<file path="src/rtl/fetch_pkg.sv">
// Shared types and defaults for the fetch/prefetch slice.
// Latency: n/a (package only).
// Backpressure: n/a.
package fetch_pkg;

    localparam int          FETCH_XLEN     = 32;
    localparam int          FETCH_ILEN     = 32;
    localparam int          FETCH_DEPTH    = 4;
    localparam int          FETCH_PC_STEP  = 4;
    localparam logic [31:0] FETCH_RESET_PC = 32'h0000_0000;

    // One prefetch queue entry at the default widths.
    typedef struct packed {
        logic [FETCH_XLEN-1:0] pc;
        logic [FETCH_ILEN-1:0] instr;
    } fetch_entry_t;

    // Saturating 32-bit add used by the optional event counters.
    function automatic logic [31:0] sat_add32(input logic [31:0] a, input logic [31:0] b);
        logic [32:0] s;
        s = {1'b0, a} + {1'b0, b};
        return s[32] ? 32'hFFFF_FFFF : s[31:0];
    endfunction

endpackage

</file>
<file path="src/rtl/fetch_queue.sv">
// Synchronous FIFO with push, pop, flush, occupancy count, full and empty.
// Latency: a push is visible at the head the cycle after it is written.
// Backpressure: caller must not push while full without popping; pop on empty is ignored.
//
// Ports: clk/rst, push+push_dat, pop, flush (clears everything, wins over push/pop),
//        head_dat (zero when empty), count, full, empty.
module fetch_queue #(
    parameter int DW    = 64,
    parameter int DEPTH = 4,
    localparam int AW   = $clog2(DEPTH)
) (
    input  logic          clk,
    input  logic          rst,
    input  logic          push,
    input  logic [DW-1:0] push_dat,
    input  logic          pop,
    input  logic          flush,
    output logic [DW-1:0] head_dat,
    output logic [AW:0]   count,
    output logic          full,
    output logic          empty
);

    logic [DW-1:0] mem [DEPTH];
    logic [AW-1:0] wr_ptr;
    logic [AW-1:0] rd_ptr;
    logic [AW:0]   cnt;
    logic          pop_ok;

    assign empty    = (cnt == '0);
    assign full     = (cnt == (AW+1)'(DEPTH));
    assign pop_ok   = pop & ~empty;
    assign count    = cnt;
    assign head_dat = empty ? '0 : mem[rd_ptr];

    always_ff @(posedge clk or posedge rst) begin
        if (rst) begin
            wr_ptr <= '0;
            rd_ptr <= '0;
            cnt    <= '0;
        end else if (flush) begin
            wr_ptr <= '0;
            rd_ptr <= '0;
            cnt    <= '0;
        end else begin
            if (push)   wr_ptr <= wr_ptr + 1'b1;
            if (pop_ok) rd_ptr <= rd_ptr + 1'b1;
            cnt <= cnt + (AW+1)'(push) - (AW+1)'(pop_ok);
        end
    end

    // Storage needs no reset: the head is masked to zero whenever the queue is empty.
    always_ff @(posedge clk) begin
        if (push && !flush) mem[wr_ptr] <= push_dat;
    end

endmodule

</file>
<file path="src/rtl/fetch_prefetch_unit.sv">
// PC owner + sequential instruction fetch into a DEPTH-entry prefetch queue drained by decode.
// Latency: request in cycle N, queued end of N+1, out_valid in N+2; 1 instr/cycle steady state.
// Backpressure: requests stop once queued + in-flight entries would fill the queue; out_ready stalls the head.
//
// Ports: clk, rst (async active-high), fetch_en, redirect_valid/redirect_pc,
//        imem_req/imem_addr/imem_rdata (1-cycle synchronous memory), out_valid/out_instr/out_pc/out_ready.
// Build option FETCH_PERF_EN adds perf_delivered and perf_flushed (32-bit, saturating).
module fetch_prefetch_unit
    import fetch_pkg::*;
#(
    parameter int               XLEN     = FETCH_XLEN,
    parameter int               ILEN     = FETCH_ILEN,
    parameter int               DEPTH    = FETCH_DEPTH,
    parameter logic [XLEN-1:0]  RESET_PC = XLEN'(FETCH_RESET_PC),
    parameter int               PC_STEP  = FETCH_PC_STEP
) (
    input  logic            clk,
    input  logic            rst,
    input  logic            fetch_en,
    input  logic            redirect_valid,
    input  logic [XLEN-1:0] redirect_pc,
    output logic            imem_req,
    output logic [XLEN-1:0] imem_addr,
    input  logic [ILEN-1:0] imem_rdata,
    output logic            out_valid,
    output logic [ILEN-1:0] out_instr,
    output logic [XLEN-1:0] out_pc,
    input  logic            out_ready
`ifdef FETCH_PERF_EN
    ,
    output logic [31:0]     perf_delivered,
    output logic [31:0]     perf_flushed
`endif
);

    localparam int AW = $clog2(DEPTH);

    typedef struct packed {
        logic [XLEN-1:0] pc;
        logic [ILEN-1:0] instr;
    } entry_t;

    logic [XLEN-1:0] fetch_pc;
    logic [XLEN-1:0] inflight_pc;
    logic            inflight;

    entry_t          push_entry;
    entry_t          head_entry;
    logic [AW:0]     q_count;
    logic            q_full;
    logic            q_empty;

    logic            pop;
    logic            push;
    logic            issue;
    logic [AW+1:0]   occupancy;

    assign out_valid = ~q_empty & ~redirect_valid;
    assign pop       = out_valid & out_ready;

    // Credit: entries that will still be queued after this cycle's pop, plus the
    // response already on its way, must leave room for one more response.
    assign occupancy = {1'b0, q_count} - (AW+2)'(pop) + (AW+2)'(inflight);
    assign issue     = fetch_en & ~redirect_valid & ~rst & (occupancy < (AW+2)'(DEPTH));

    // The full term never blocks a legal push; it only guards against a lost entry.
    assign push      = inflight & ~redirect_valid & (~q_full | pop);

    assign imem_req  = issue;
    assign imem_addr = fetch_pc;

    assign push_entry.pc    = inflight_pc;
    assign push_entry.instr = imem_rdata;

    assign out_instr = head_entry.instr;
    assign out_pc    = head_entry.pc;

    always_ff @(posedge clk or posedge rst) begin
        if (rst) begin
            fetch_pc    <= RESET_PC;
            inflight    <= 1'b0;
            inflight_pc <= '0;
        end else if (redirect_valid) begin
            // Any response arriving now belongs to the old path and is dropped.
            fetch_pc <= redirect_pc;
            inflight <= 1'b0;
        end else begin
            inflight <= issue;
            if (issue) begin
                fetch_pc    <= fetch_pc + XLEN'(PC_STEP);
                inflight_pc <= fetch_pc;
            end
        end
    end

    fetch_queue #(
        .DW    (XLEN + ILEN),
        .DEPTH (DEPTH)
    ) u_queue (
        .clk      (clk),
        .rst      (rst),
        .push     (push),
        .push_dat (push_entry),
        .pop      (pop),
        .flush    (redirect_valid),
        .head_dat (head_entry),
        .count    (q_count),
        .full     (q_full),
        .empty    (q_empty)
    );

`ifdef FETCH_PERF_EN
    always_ff @(posedge clk or posedge rst) begin
        if (rst) begin
            perf_delivered <= '0;
            perf_flushed   <= '0;
        end else if (redirect_valid) begin
            perf_flushed <= sat_add32(perf_flushed, 32'(q_count) + 32'(inflight));
        end else if (pop) begin
            perf_delivered <= sat_add32(perf_delivered, 32'd1);
        end
    end
`endif

endmodule

</file>
<file path="config.mk">
export PLATFORM = ihp-sg13g2
export DESIGN_NAME = fetch_prefetch_unit
export DESIGN_NICKNAME = d
export VERILOG_FILES = /design/src/rtl/fetch_pkg.sv /design/src/rtl/fetch_queue.sv /design/src/rtl/fetch_prefetch_unit.sv
export SDC_FILE = /design/constraint.sdc
export NUM_CORES = 1
export LEC_CHECK = 0
export ABC_AREA = 1
export BUFFER_PORTS_ARGS = -buffer_cell sg13g2_buf_4
export CORE_ASPECT_RATIO = 0.75
export CORE_UTILIZATION = 40
export DETAILED_ROUTE_END_ITERATION = 6
export PLACE_DENSITY = 0.61
export SYNTH_ARGS = -nofsm -noshare
export SYNTH_HDL_FRONTEND = slang
export SYNTH_SLANG_ARGS = --single-unit
</file>
<file path="constraint.sdc">
create_clock -name clk -period 2.55 [get_ports clk]
set_input_delay 0.1275 -clock clk [delete_from_list [all_inputs] [get_ports clk]]
set_output_delay 0.1275 -clock clk [all_outputs]
set_load 0.02 [all_outputs]
</file>
==> results.md, run 1 <==
• maximum clock frequency: 427 MHz
• GRT busiest layer: Metal2
• Initial Util: 40.4%
• post-route non-filler standard cell count: 2357
• sequential-to-total area share from yosys stat: 57.6%
• part of the power in combinational logic: 21.7%
• worst stage delay on the critical path: 0.24 ns
• Antenna Cells: 0
• XOR/XNOR Fraction of Synth Area: 0.468%
• Port Buf Inserts: 166
• clock insertion delay at the later pin of the skew report: 0.27 ns
• number of I/O pins: 167
• DRC violation total after the first TritonRoute iteration: 521
• final count of pins violating max slew: 0
• global-route wire length before repair: 86900 um
• width of the die: 340 um
• Pre-Repair DR Iteration Count: 5
• Metal2 layer usage reported by global route: 17.7%
• cts bufs inserted: 50
• synthesis-to-finish area growth: 27.3%
• number of hold violations in the final report: 0
• post-synthesis share of cell area spent on and, or, nand and nor gates: 17.7%
• nature of the critical path endpoint: flop
• clock-pin transition on the worst setup and hold timing paths: 0.02 ns
• clock tree skew after final layout: 0.00595 ns
• Seq. cell area: 0.0161 mm2
• top library cells by usage in the layout, fill and taps aside: 369 x o21ai_1, 339 x nand2_1, 328 x dfrbpq_1, 256 x tiehi, 200 x buf_1
• Routed WL per cell: 23.4 um
• DRC viols: 0
• Required @ worst endpoint: 2.69 ns
• CP Max Fanout: 5
• Maximum Capacitance Violations: 0
• number of distinct standard cells referenced by the synthesized netlist: 23
• post-DP HPWL: 42500 um
• number of inserted filler cells in the final layout: 3945
• routability congestion estimate from global placement: 0.547
• Clock Power Share: 27.9%
• die extent in y: 264 um
• tap cell instance count: 0
• GRT Overall Usage: 7.96%
• buffer depth of the longest clock path: 3
• Power Dens Cells: 488 mW/mm2
• footprint of the multi-input gates: 0.00995 mm2
• largest cells by area after synthesis: dfrbpq_1 58%, o21ai_1 12%, nand2_1 8.8%, a21oi_1 4.7%, nand2b_1 4.3%
• worst setup path class: flop to flop
• post-detailed-route count of antenna-violating nets: 0
• switching power: 0.00418 W
• warning count from the yosys run: 1
• via density per instance: 5.42
• main combinational cell family by area after synthesis: simple AND/OR/NAND/NOR gates
• synthesized-area fraction occupied by ao, oa, aoi and oai cells: 17.5%
• switching power as a share of total power: 24.1%
• path class of the lowest-slack min-delay path: input pin to flop
• crit path DAT: 2.48 ns
• cells after synthesis: 1785
• max-fanout violation count: 0
• cell at the slowest stage of the critical path: nand4_1
• Clock Tree Root: buf_16
• number of synthesized register bits: 328
• post-placement cell area: 0.0329 mm2
• overall die area: 0.0897 mm2
• mapped cell area: 0.0279 mm2
• number of standard-cell rows in the floorplan: 60
• number of levels the H-tree was split into: 3
• number of placed instances, taps included: 2295
• most common cell after layout, fill and taps aside: o21ai_1
• fraction of synthesized cell area taken by the top area cell type: 57.6%
• final standard cell area without fillers: 0.0355 mm2
• TritonCTS clock tree: built
• portion of total power attributed to sequential cells: 50.4%
• end-of-flow core utilization: 51.5%
• core outline area: 0.0690 mm2
• share of cell area taken by muxes after synthesis: 0%
• total via count in the routed design: 12769
• cell mode on critical path: nor3_2
• share of final-layout standard cells stronger than drive strength 1: 10.6%
• vias in the first global route: 13543
• remaining max-slew budget at the tightest pin: 86.1%
• slew of the pin with the lowest slew margin: 0.348 ns
• mean post-synth cell area: 15.6 um2
• min cycle time layout: 2.34 ns
• antenna violations before repair: 0
• grt Metal4 use: 0%
• gr ovfl total: 0
• cell taking the most area after synthesis: dfrbpq_1
• Metal3 usage: 14.4%
• TritonCTS sink count: 328
• final net count: 2421
• list of cells traversed by the critical path: nand2_2 -> nor3_2 -> nand4_1 -> buf_2 -> nor3_2 -> nand4_1 -> nor3_2 -> nand4_1 -> buf_2 -> nor3_2 -> nand4_1 -> nor3_2 -> inv_1 -> nor2b_1 -> nor2_1 -> o21ai_1
• maximum number of pins on one net before global-route repair: 9
• commonest register cell after synthesis: dfrbpq_1
• internal power contribution: 0.0131 W
• CP startpoint kind: flop
• run status: finished, final reports clean
• Fin Setup TNS: 0 ns
• Final setup violation count: 0
• Total Wirelength: 55100 um
• worst ir drop on vdd: 0.0119 V
• leakage power summed over all cells: 2300 nW
• crit share post-route: 91.9%
-- per-layer routing --
| metal | up-vias | wire, um |
|---|---|---|
| Metal2 | 5675 | 27300 |
| Metal3 | 96 | 27400 |
| Metal4 | 3 | 368 |
| Metal1 | 6995 | - |
| Metal5 | - | 13 |
-- stage by stage --
step | hold slack [ns] | total power (W) | setup WS, ns
after floorplan | 0.227 | 0.0110 | 0.227
final | 0.0560 | 0.0173 | 0.206
after CTS | 0.00857 | 0.0175 | 0.171
after detailed placement | 0.279 | 0.0126 | 0.191
after global placement | 0.276 | 0.0125 | 0.304
after global routing | 0.0246 | 0.0181 | -0.0192
-- power groups by stage --
| stage | clock (W) | sequential, W | combinational [W] |
|---|---|---|---|
| CTS | 0.00489 | 0.00876 | 0.00381 |
| finish | 0.00484 | 0.00874 | 0.00375 |
| detailed placement | 0 | 0.00880 | 0.00378 |
| global route | 0.00508 | 0.00883 | 0.00422 |
| global placement | 0 | 0.00878 | 0.00375 |
| floorplan | 0 | 0.00870 | 0.00226 |
-- path summary, 6_finish.rpt --
kind | startpoint | end | slack (ns) | cells past startpoint
max | imem_addr[3]$_DFFE_PP0P_ | imem_addr[30]$_DFFE_PP0P_ | 0.21 | 16
min | redirect_pc[13] | imem_addr[13]$_DFFE_PP0P_ | 0.06 | 3
max reg2reg | imem_addr[3]$_DFFE_PP0P_ | imem_addr[30]$_DFFE_PP0P_ | 0.21 | 16
min reg2reg | u_queue.mem[1][19]$_DFFE_PP_ | u_queue.mem[1][19]$_DFFE_PP_ | 0.28 | 2
max in group asynchronous | rst | u_queue.wr_ptr[1]$_DFFE_PP0P_ | 1.54 | 5
min in group asynchronous | rst | imem_addr[14]$_DFFE_PP0P_ | 0.25 | 2
-- layout make-up --
type / instances / area share [%]
flip-flops and latches: 328 / 45.2
multi-input cells: 1152 / 28.0
tie cells: 256 / 5.23
repair buffers: 388 / 11.6
clock buffers: 57 / 7.27
inverters: 176 / 2.70
-- Yosys cell counts (2+ instances only) --
| library cell | instances |
|---|---|
| nand2_1 | 340 |
| nor2_1 | 21 |
| nand2b_1 | 132 |
| xnor2_1 | 9 |
| a21oi_1 | 145 |
| o21ai_1 | 369 |
| a21o_1 | 2 |
| dfrbpq_1 | 328 |
| buf_1 | 127 |
| nand4_1 | 6 |
| inv_1 | 175 |
| a22oi_1 | 18 |
| nor3_2 | 5 |
| nand3_1 | 99 |
-- what timing repair did --
item                                   4_1_cts  5_1_grt
setup buffers                                0        3
setup endpoints to repair                    0        6
gates resized for setup                      0        1
hold buffers                                 2        0
endpoints found under the hold margin        2        0
-- worst max-delay path, delay by kind of cell, from the launching register on --
family | cells | cell delay (ns)
buf+inv | 3 | 0.35
simple gates | 12 | 1.55
flops | 1 | 0.23
compound gates | 1 | 0.09
-- cell families (layout without fill, tap and decap cells) --
logic type / count (synthesis) / in the layout
XOR/XNOR: 9 / 9
AO/OA/AOI/OAI: 534 / 534
flip-flops: 328 / 328
other: 1 / 256
AND/OR/NAND/NOR: 609 / 609
buffers and inverters: 304 / 621
-- flip-flops by register name, summed over array words and instances (netlist names) --
signal and count:
inflight_pc 32, u_queue.rd_ptr 2, u_queue.count 3, imem_addr 32, u_queue.wr_ptr 2, u_queue.mem 256
inflight 1
Power figures use the tool's default switching activity.
==> run 2: changes to the inputs <==
ABC_AREA = unset   (was 1)
==> run 2 against run 1 <==
Net effect: first-iteration DRC count decreased by 42%; routed wire length decreased by 8.7%; clock skew increased by 0.0024 ns; sequential share of layout area increased by 1.5 points.
==> results.md, run 2 <==
• run status: finished, final reports clean
• leakage power summed over all cells: 2310 nW
• GRT Overall Usage: 7.43%
• DRC viols: 0
• synthesis-to-finish area growth: 25.2%
• clock insertion delay at the later pin of the skew report: 0.27 ns
• Metal2 Routed Length: 24900 um
• maximum clock frequency: 503 MHz
• Antenna Cells: 0
• length of routed Metal4 wiring: 340 um
• DRC violation total after the first TritonRoute iteration: 302
• overall die area: 0.0884 mm2
• routability congestion estimate from global placement: 0.525
• Clock Tree Root: buf_16
• Metal3 wire len: 24900 um
• mapped cell area: 0.0275 mm2
• Seq. cell area: 0.0161 mm2
• top register by number of flip-flops: u_queue.mem
• tap cell instance count: 0
• die extent in y: 262 um
• gr ovfl total: 0
• sequential-to-total area share from yosys stat: 58.5%
• number of synthesized register bits: 328
• CP Max Fanout: 8
• number of I/O pins: 167
• Resize count post-CTS: 0
• Power Dens Cells: 435 mW/mm2
• Largest register FFs: 256
• largest cells by area after synthesis: dfrbpq_1 59%, mux2_1 19%, mux4_1 8.9%, nor2b_1 2.2%, buf_2 1.2%
• ranking of synthesized cells by instance count: 328 x dfrbpq_1, 293 x mux2_1, 67 x nor2b_1, 64 x mux4_1, 43 x buf_1
• unrepaired setup endpoints after global routing: false
• remaining max-slew budget at the tightest pin: 81.0%
• Routed WL per cell: 32.3 um
• crit share post-route: 77.9%
• Fin Setup TNS: 0 ns
• worst ir drop on vdd: 0.00462 V
• maximum number of pins on one net before global-route repair: 9
• buffer depth of the longest clock path: 3
• max-fanout violation count: 0
• clock tree skew after final layout: 0.00837 ns
• number of inserted filler cells in the final layout: 3581
• crit path DAT: 1.86 ns
• most common cell after layout, fill and taps aside: dfrbpq_1
• clock-pin transition on the worst setup and hold timing paths: 0.02 ns
• path class of the lowest-slack min-delay path: input pin to flop
• TritonCTS sink count: 328
• footprint of the multi-input gates: 0.0105 mm2
• share of final-layout standard cells stronger than drive strength 1: 15.4%
• cells after synthesis: 1060
• post-DP HPWL: 38300 um
• Port Buf Inserts: 166
• worst setup path class: flop to output pin
• number of standard-cell rows in the floorplan: 59
• warning count from the yosys run: 1
• Initial Util: 40.8%
• final count of pins violating max slew: 0
• vias in the first global route: 10536
• Maximum Capacitance Violations: 0
• number of hold violations in the final report: 0
• Pre-Repair DR Iteration Count: 4
• commonest register cell after synthesis: dfrbpq_1
• total via count in the routed design: 9206
• fraction of synthesized cell area taken by the top area cell type: 58.5%
• number of distinct standard cells referenced by the synthesized netlist: 33
• via density per instance: 5.90
• min cycle time layout: 1.99 ns
• mean post-synth cell area: 25.9 um2
• cts bufs inserted: 50
• Overall Power: 0.0150 W
• Final setup violation count: 0
• cell taking the most area after synthesis: dfrbpq_1
• antenna violations before repair: 0
• final net count: 1624
• TritonCTS clock tree: built
• Total Wirelength: 50300 um
• Required @ worst endpoint: 2.42 ns
• slew of the pin with the lowest slew margin: 0.477 ns
• global-route wire length before repair: 77200 um
• top library cells by usage in the layout, fill and taps aside: 328 x dfrbpq_1, 293 x mux2_1, 256 x tiehi, 167 x buf_4, 89 x buf_1
• CP startpoint kind: flop
• number of levels the H-tree was split into: 3
• nature of the critical path endpoint: output pin
• core outline area: 0.0673 mm2
• most common cell in the synthesized netlist: dfrbpq_1
• width of the die: 338 um
• post-detailed-route count of antenna-violating nets: 0
-- run 2: where the power goes --
part | internal, W | total [W] | switching (W)
clock | 0.00325 | 0.00481 | 0.00156
combinational | 0.00115 | 0.00177 | 0.000616
sequential | 0.00800 | 0.00838 | 0.000381
-- run 2: worst paths after layout --
path,from,endpoint,slack [ns],depth (start not counted)
setup / recovery,u_queue.count[1]$_DFF_PP0_,imem_req,0.56,7
max in group asynchronous,rst,inflight_pc[5]$_DFFE_PP0P_,1.59,5
min in group asynchronous,rst,u_queue.wr_ptr[1]$_DFFE_PP0P_,0.26,2
setup reg to reg,u_queue.count[1]$_DFF_PP0_,imem_addr[15]$_DFFE_PP0P_,0.76,8
hold reg to reg,u_queue.mem[2][63]$_DFFE_PP_,u_queue.mem[2][63]$_DFFE_PP_,0.31,1
hold / removal,redirect_pc[18],imem_addr[18]$_DFFE_PP0P_,0.03,3
-- run 2: final cells by class --
cell class	instances	area share (%)
inverters	10	0.158
multi-input cells	629	30.5
clock buffers	57	7.52
repair buffers	280	9.75
tie cells	256	5.40
flip-flops and latches	328	46.7
-- run 2: worst max-delay path, stage by stage (launching register included) --
cell	delay, ns
dfrbpq_1	0.21
buf_1	0.15
nand3_1	0.26
a21oi_1	0.16
or2_1	0.25
inv_1	0.21
buf_1	0.21
buf_4	0.13
-- run 2: through the flow --
step	hold WS, ns	worst slack, ns	std cells	utilization, %	instance area [um2]
after CTS	0.000752	0.525	1560	51.1	34400
after detailed placement	0.298	0.780	1494	47.0	31700
after global routing	0.00903	0.367	1560	51.1	34400
final	0.0327	0.564	1560	51.1	34400
after floorplan	0.227	0.960	1315	-	29300
after global placement	0.295	0.793	1494	47.0	31700
-- run 2: repair_timing --
item                       4_1_cts  5_1_grt
setup endpoints to repair        0        0
hold buffers                     9        0
setup buffers                    0        0
hold endpoints to repair         9        0
-- run 2: logic make-up after synthesis --
group / synth area share, %
AO/OA/AOI/OAI: 1.66
XOR/XNOR: 1.53
buffers and inverters: 3.31
flip-flops: 58.5
multiplexers: 28.3
other: 0.0264
AND/OR/NAND/NOR: 6.66
-- run 2: routing by layer --
layer	part of all wire (%)	GRT usage, %	up-vias
Metal1	-	-	4922
Metal2	50	16.3	4222
Metal3	50	13.6	58
Metal4	0.68	0	4
Metal5	0.22	0	-
==> run 3: changes to the inputs <==
ABC_AREA = 1   (was unset)
PLACE_DENSITY = 0.64   (was 0.61)
clock period = 1.81 ns   (was 2.55 ns; I/O delays follow)
==> run 3 against run 2 <==
Net effect: the run now ends with negative setup slack unresolved; flip-flop and latch count stayed put; utilization is 1.8 points higher; clock power is 41% higher; die area is 1.4% higher; critical endpoint is now imem_addr[31]$_DFFE_PP0P_; highest routed layer unchanged.
==> results.md, run 3 (synthesis results as in run 1) <==
• DRC violation total after the first TritonRoute iteration: 454
• Routed WL per cell: 23.3 um
• post-route non-filler standard cell count: 2409
• number of standard-cell rows in the floorplan: 60
• cell depth of the worst hold path: 3
• Placement Setup Slack: -0.209 ns
• global-route wire length before repair: 87700 um
• most common cell after layout, fill and taps aside: o21ai_1
• buffer depth of the longest clock path: 3
• number of I/O pins: 167
• kind of cell with the highest combined delay on the critical path: simple AND/OR/NAND/NOR gates
• TritonCTS clock tree: built
• Worst R2R Setup Slack: -0.24 ns
• final setup slack of the worst path: -0.241 ns
• worst reg2reg path endpoint: imem_addr[31]$_DFFE_PP0P_
• Largest register FFs: 256
• clock-pin transition on the worst setup and hold timing paths: 0.02 ns
• number of buffer and inverter stages on the critical path: 1
• antenna violations before repair: 0
• TritonCTS sink count: 328
• remaining max-slew budget at the tightest pin: 90.4%
• top library cells by usage in the layout, fill and taps aside: 369 x o21ai_1, 333 x nand2_1, 323 x dfrbpq_1, 256 x tiehi, 191 x buf_4
• Final setup violation count: 8
• clock tree skew after final layout: 0.00641 ns
• path class of the lowest-slack min-delay path: input pin to flop
• Power Dens Cells: 676 mW/mm2
• Maximum Capacitance Violations: 0
• routability congestion estimate from global placement: 0.565
• stages on the worst setup path: 15
• vias in the first global route: 13662
• die extent in y: 264 um
• list of cells traversed by the critical path: nand2_2 -> nor3_2 -> nand4_1 -> buf_2 -> nor3_2 -> nand4_1 -> nor3_2 -> nand4_1 -> nor3_2 -> nand4_1 -> nor3_2 -> nand3_1 -> nand2b_1 -> nand3_1 -> nand2_1
• Total Wirelength: 56100 um
• number of levels the H-tree was split into: 3
• crit share post-route: 113%
• R2R Path Start: imem_addr[3]$_DFFE_PP0P_
• Initial Util: 40.4%
• cell at the slowest stage of the critical path: dfrbpq_2
• core outline area: 0.0690 mm2
• hold path endpoint: imem_addr[24]$_DFFE_PP0P_
• number of hold violations in the final report: 0
• Fin Setup TNS: -1.38 ns
• DRC viols: 0
• Port Buf Inserts: 166
• GRT Overall Usage: 8.06%
• post-DP HPWL: 43700 um
• overall die area: 0.0897 mm2
• maximum clock frequency: 488 MHz
• via density per instance: 5.41
• Antenna Cells: 0
• unrepaired setup endpoints after global routing: true
• max-fanout violation count: 0
• number of inserted filler cells in the final layout: 3871
• worst hold path startpoint: redirect_pc[24]
• slew of the pin with the lowest slew margin: 0.240 ns
• clock insertion delay at the later pin of the skew report: 0.27 ns
• total via count in the routed design: 13024
• width of the die: 340 um
• cts bufs inserted: 50
• gr ovfl total: 0
• footprint of the multi-input gates: 0.00998 mm2
• final net count: 2473
• violated checks: negative setup slack
• number of placed instances, taps included: 2322
• cell mode on critical path: nor3_2
• share of final-layout standard cells stronger than drive strength 1: 13.5%
• Final Hold Slack: 0.0439 ns
• CP Max Fanout: 5
• maximum number of pins on one net before global-route repair: 9
• tap cell instance count: 0
• Clock Tree Root: buf_16
• synthesis-to-finish area growth: 30.8%
• nature of the critical path endpoint: flop
• crit path DAT: 2.20 ns
• top register by number of flip-flops: u_queue.mem
• worst ir drop on vdd: 0.0101 V
• worst setup path class: flop to flop
• worst stage delay on the critical path: 0.18 ns
• run status: complete, but fails checks
• reg2reg path depth: 15
• leakage power summed over all cells: 2270 nW
• final count of pins violating max slew: 0
• Required @ worst endpoint: 1.96 ns
• CP startpoint kind: flop
• post-detailed-route count of antenna-violating nets: 0
• Seq. cell area: 0.0161 mm2
• Pre-Repair DR Iteration Count: 5
• min cycle time layout: 2.05 ns
[run 3: worst max path at each step]
stage / slack (ns) / from / endpoint
after global routing: -0.44 / imem_addr[3]$_DFFE_PP0P_ / imem_addr[31]$_DFFE_PP0P_
after global placement: -0.1 / imem_addr[5]$_DFFE_PP0P_ / imem_addr[29]$_DFFE_PP0P_
final: -0.24 / imem_addr[3]$_DFFE_PP0P_ / imem_addr[31]$_DFFE_PP0P_
after CTS: -0.18 / imem_addr[3]$_DFFE_PP0P_ / imem_addr[28]$_DFFE_PP0P_
after floorplan: -0.35 / imem_addr[3]$_DFFE_PP0P_ / imem_addr[29]$_DFFE_PP0P_
after detailed placement: -0.21 / imem_addr[3]$_DFFE_PP0P_ / imem_addr[31]$_DFFE_PP0P_
[run 3: routing by layer]
metal / global-route usage [%] / vias to the layer above / wire length (um)
Metal1: - / 7099 / -
Metal2: 17.4 / 5779 / 26800
Metal3: 15.0 / 140 / 28600
Metal4: 0 / 6 / 680
Metal5: 0 / - / 23
[run 3: where the power goes]
part / total [W] / switching [W] / internal, W
Clock: 0.00677 / 0.00219 / 0.00457
Sequential: 0.0123 / 0.000512 / 0.0118
Combinational: 0.00558 / 0.00324 / 0.00234
Total: 0.0247 / 0.00595 / 0.0187
[run 3: worst min-delay path, stage by stage]
cell	delay (ns)
buf_4	0.06
a22oi_1	0.06
nand2_1	0.04
[run 3: what timing repair did]
item	in CTS	in global routing
hold buffers	17	0
endpoints found under the hold margin	17	0
setup buffers	6	7
gates resized for setup	13	32
pin swaps	5	10
endpoints found under the setup margin	40	262
[run 3: layout make-up]
cell class | count | share of cell area, %
Multi-Input combinational cell | 1152 | 27.3
Clock buffer | 57 | 7.08
Tie cell | 256 | 5.09
Timing Repair Buffer | 440 | 13.8
Sequential cell | 328 | 44.0
Inverter | 176 | 2.68
[run 3: metrics by stage]
| stage | area (um2) | util [%] | power, W |
|---|---|---|---|
| floorplan | 29800 | - | 0.0155 |
| global placement | 33400 | 48.4 | 0.0178 |
| detailed placement | 33400 | 48.4 | 0.0179 |
| CTS | 36300 | 52.7 | 0.0248 |
| global route | 36500 | 52.9 | 0.0258 |
| finish | 36500 | 52.9 | 0.0247 |
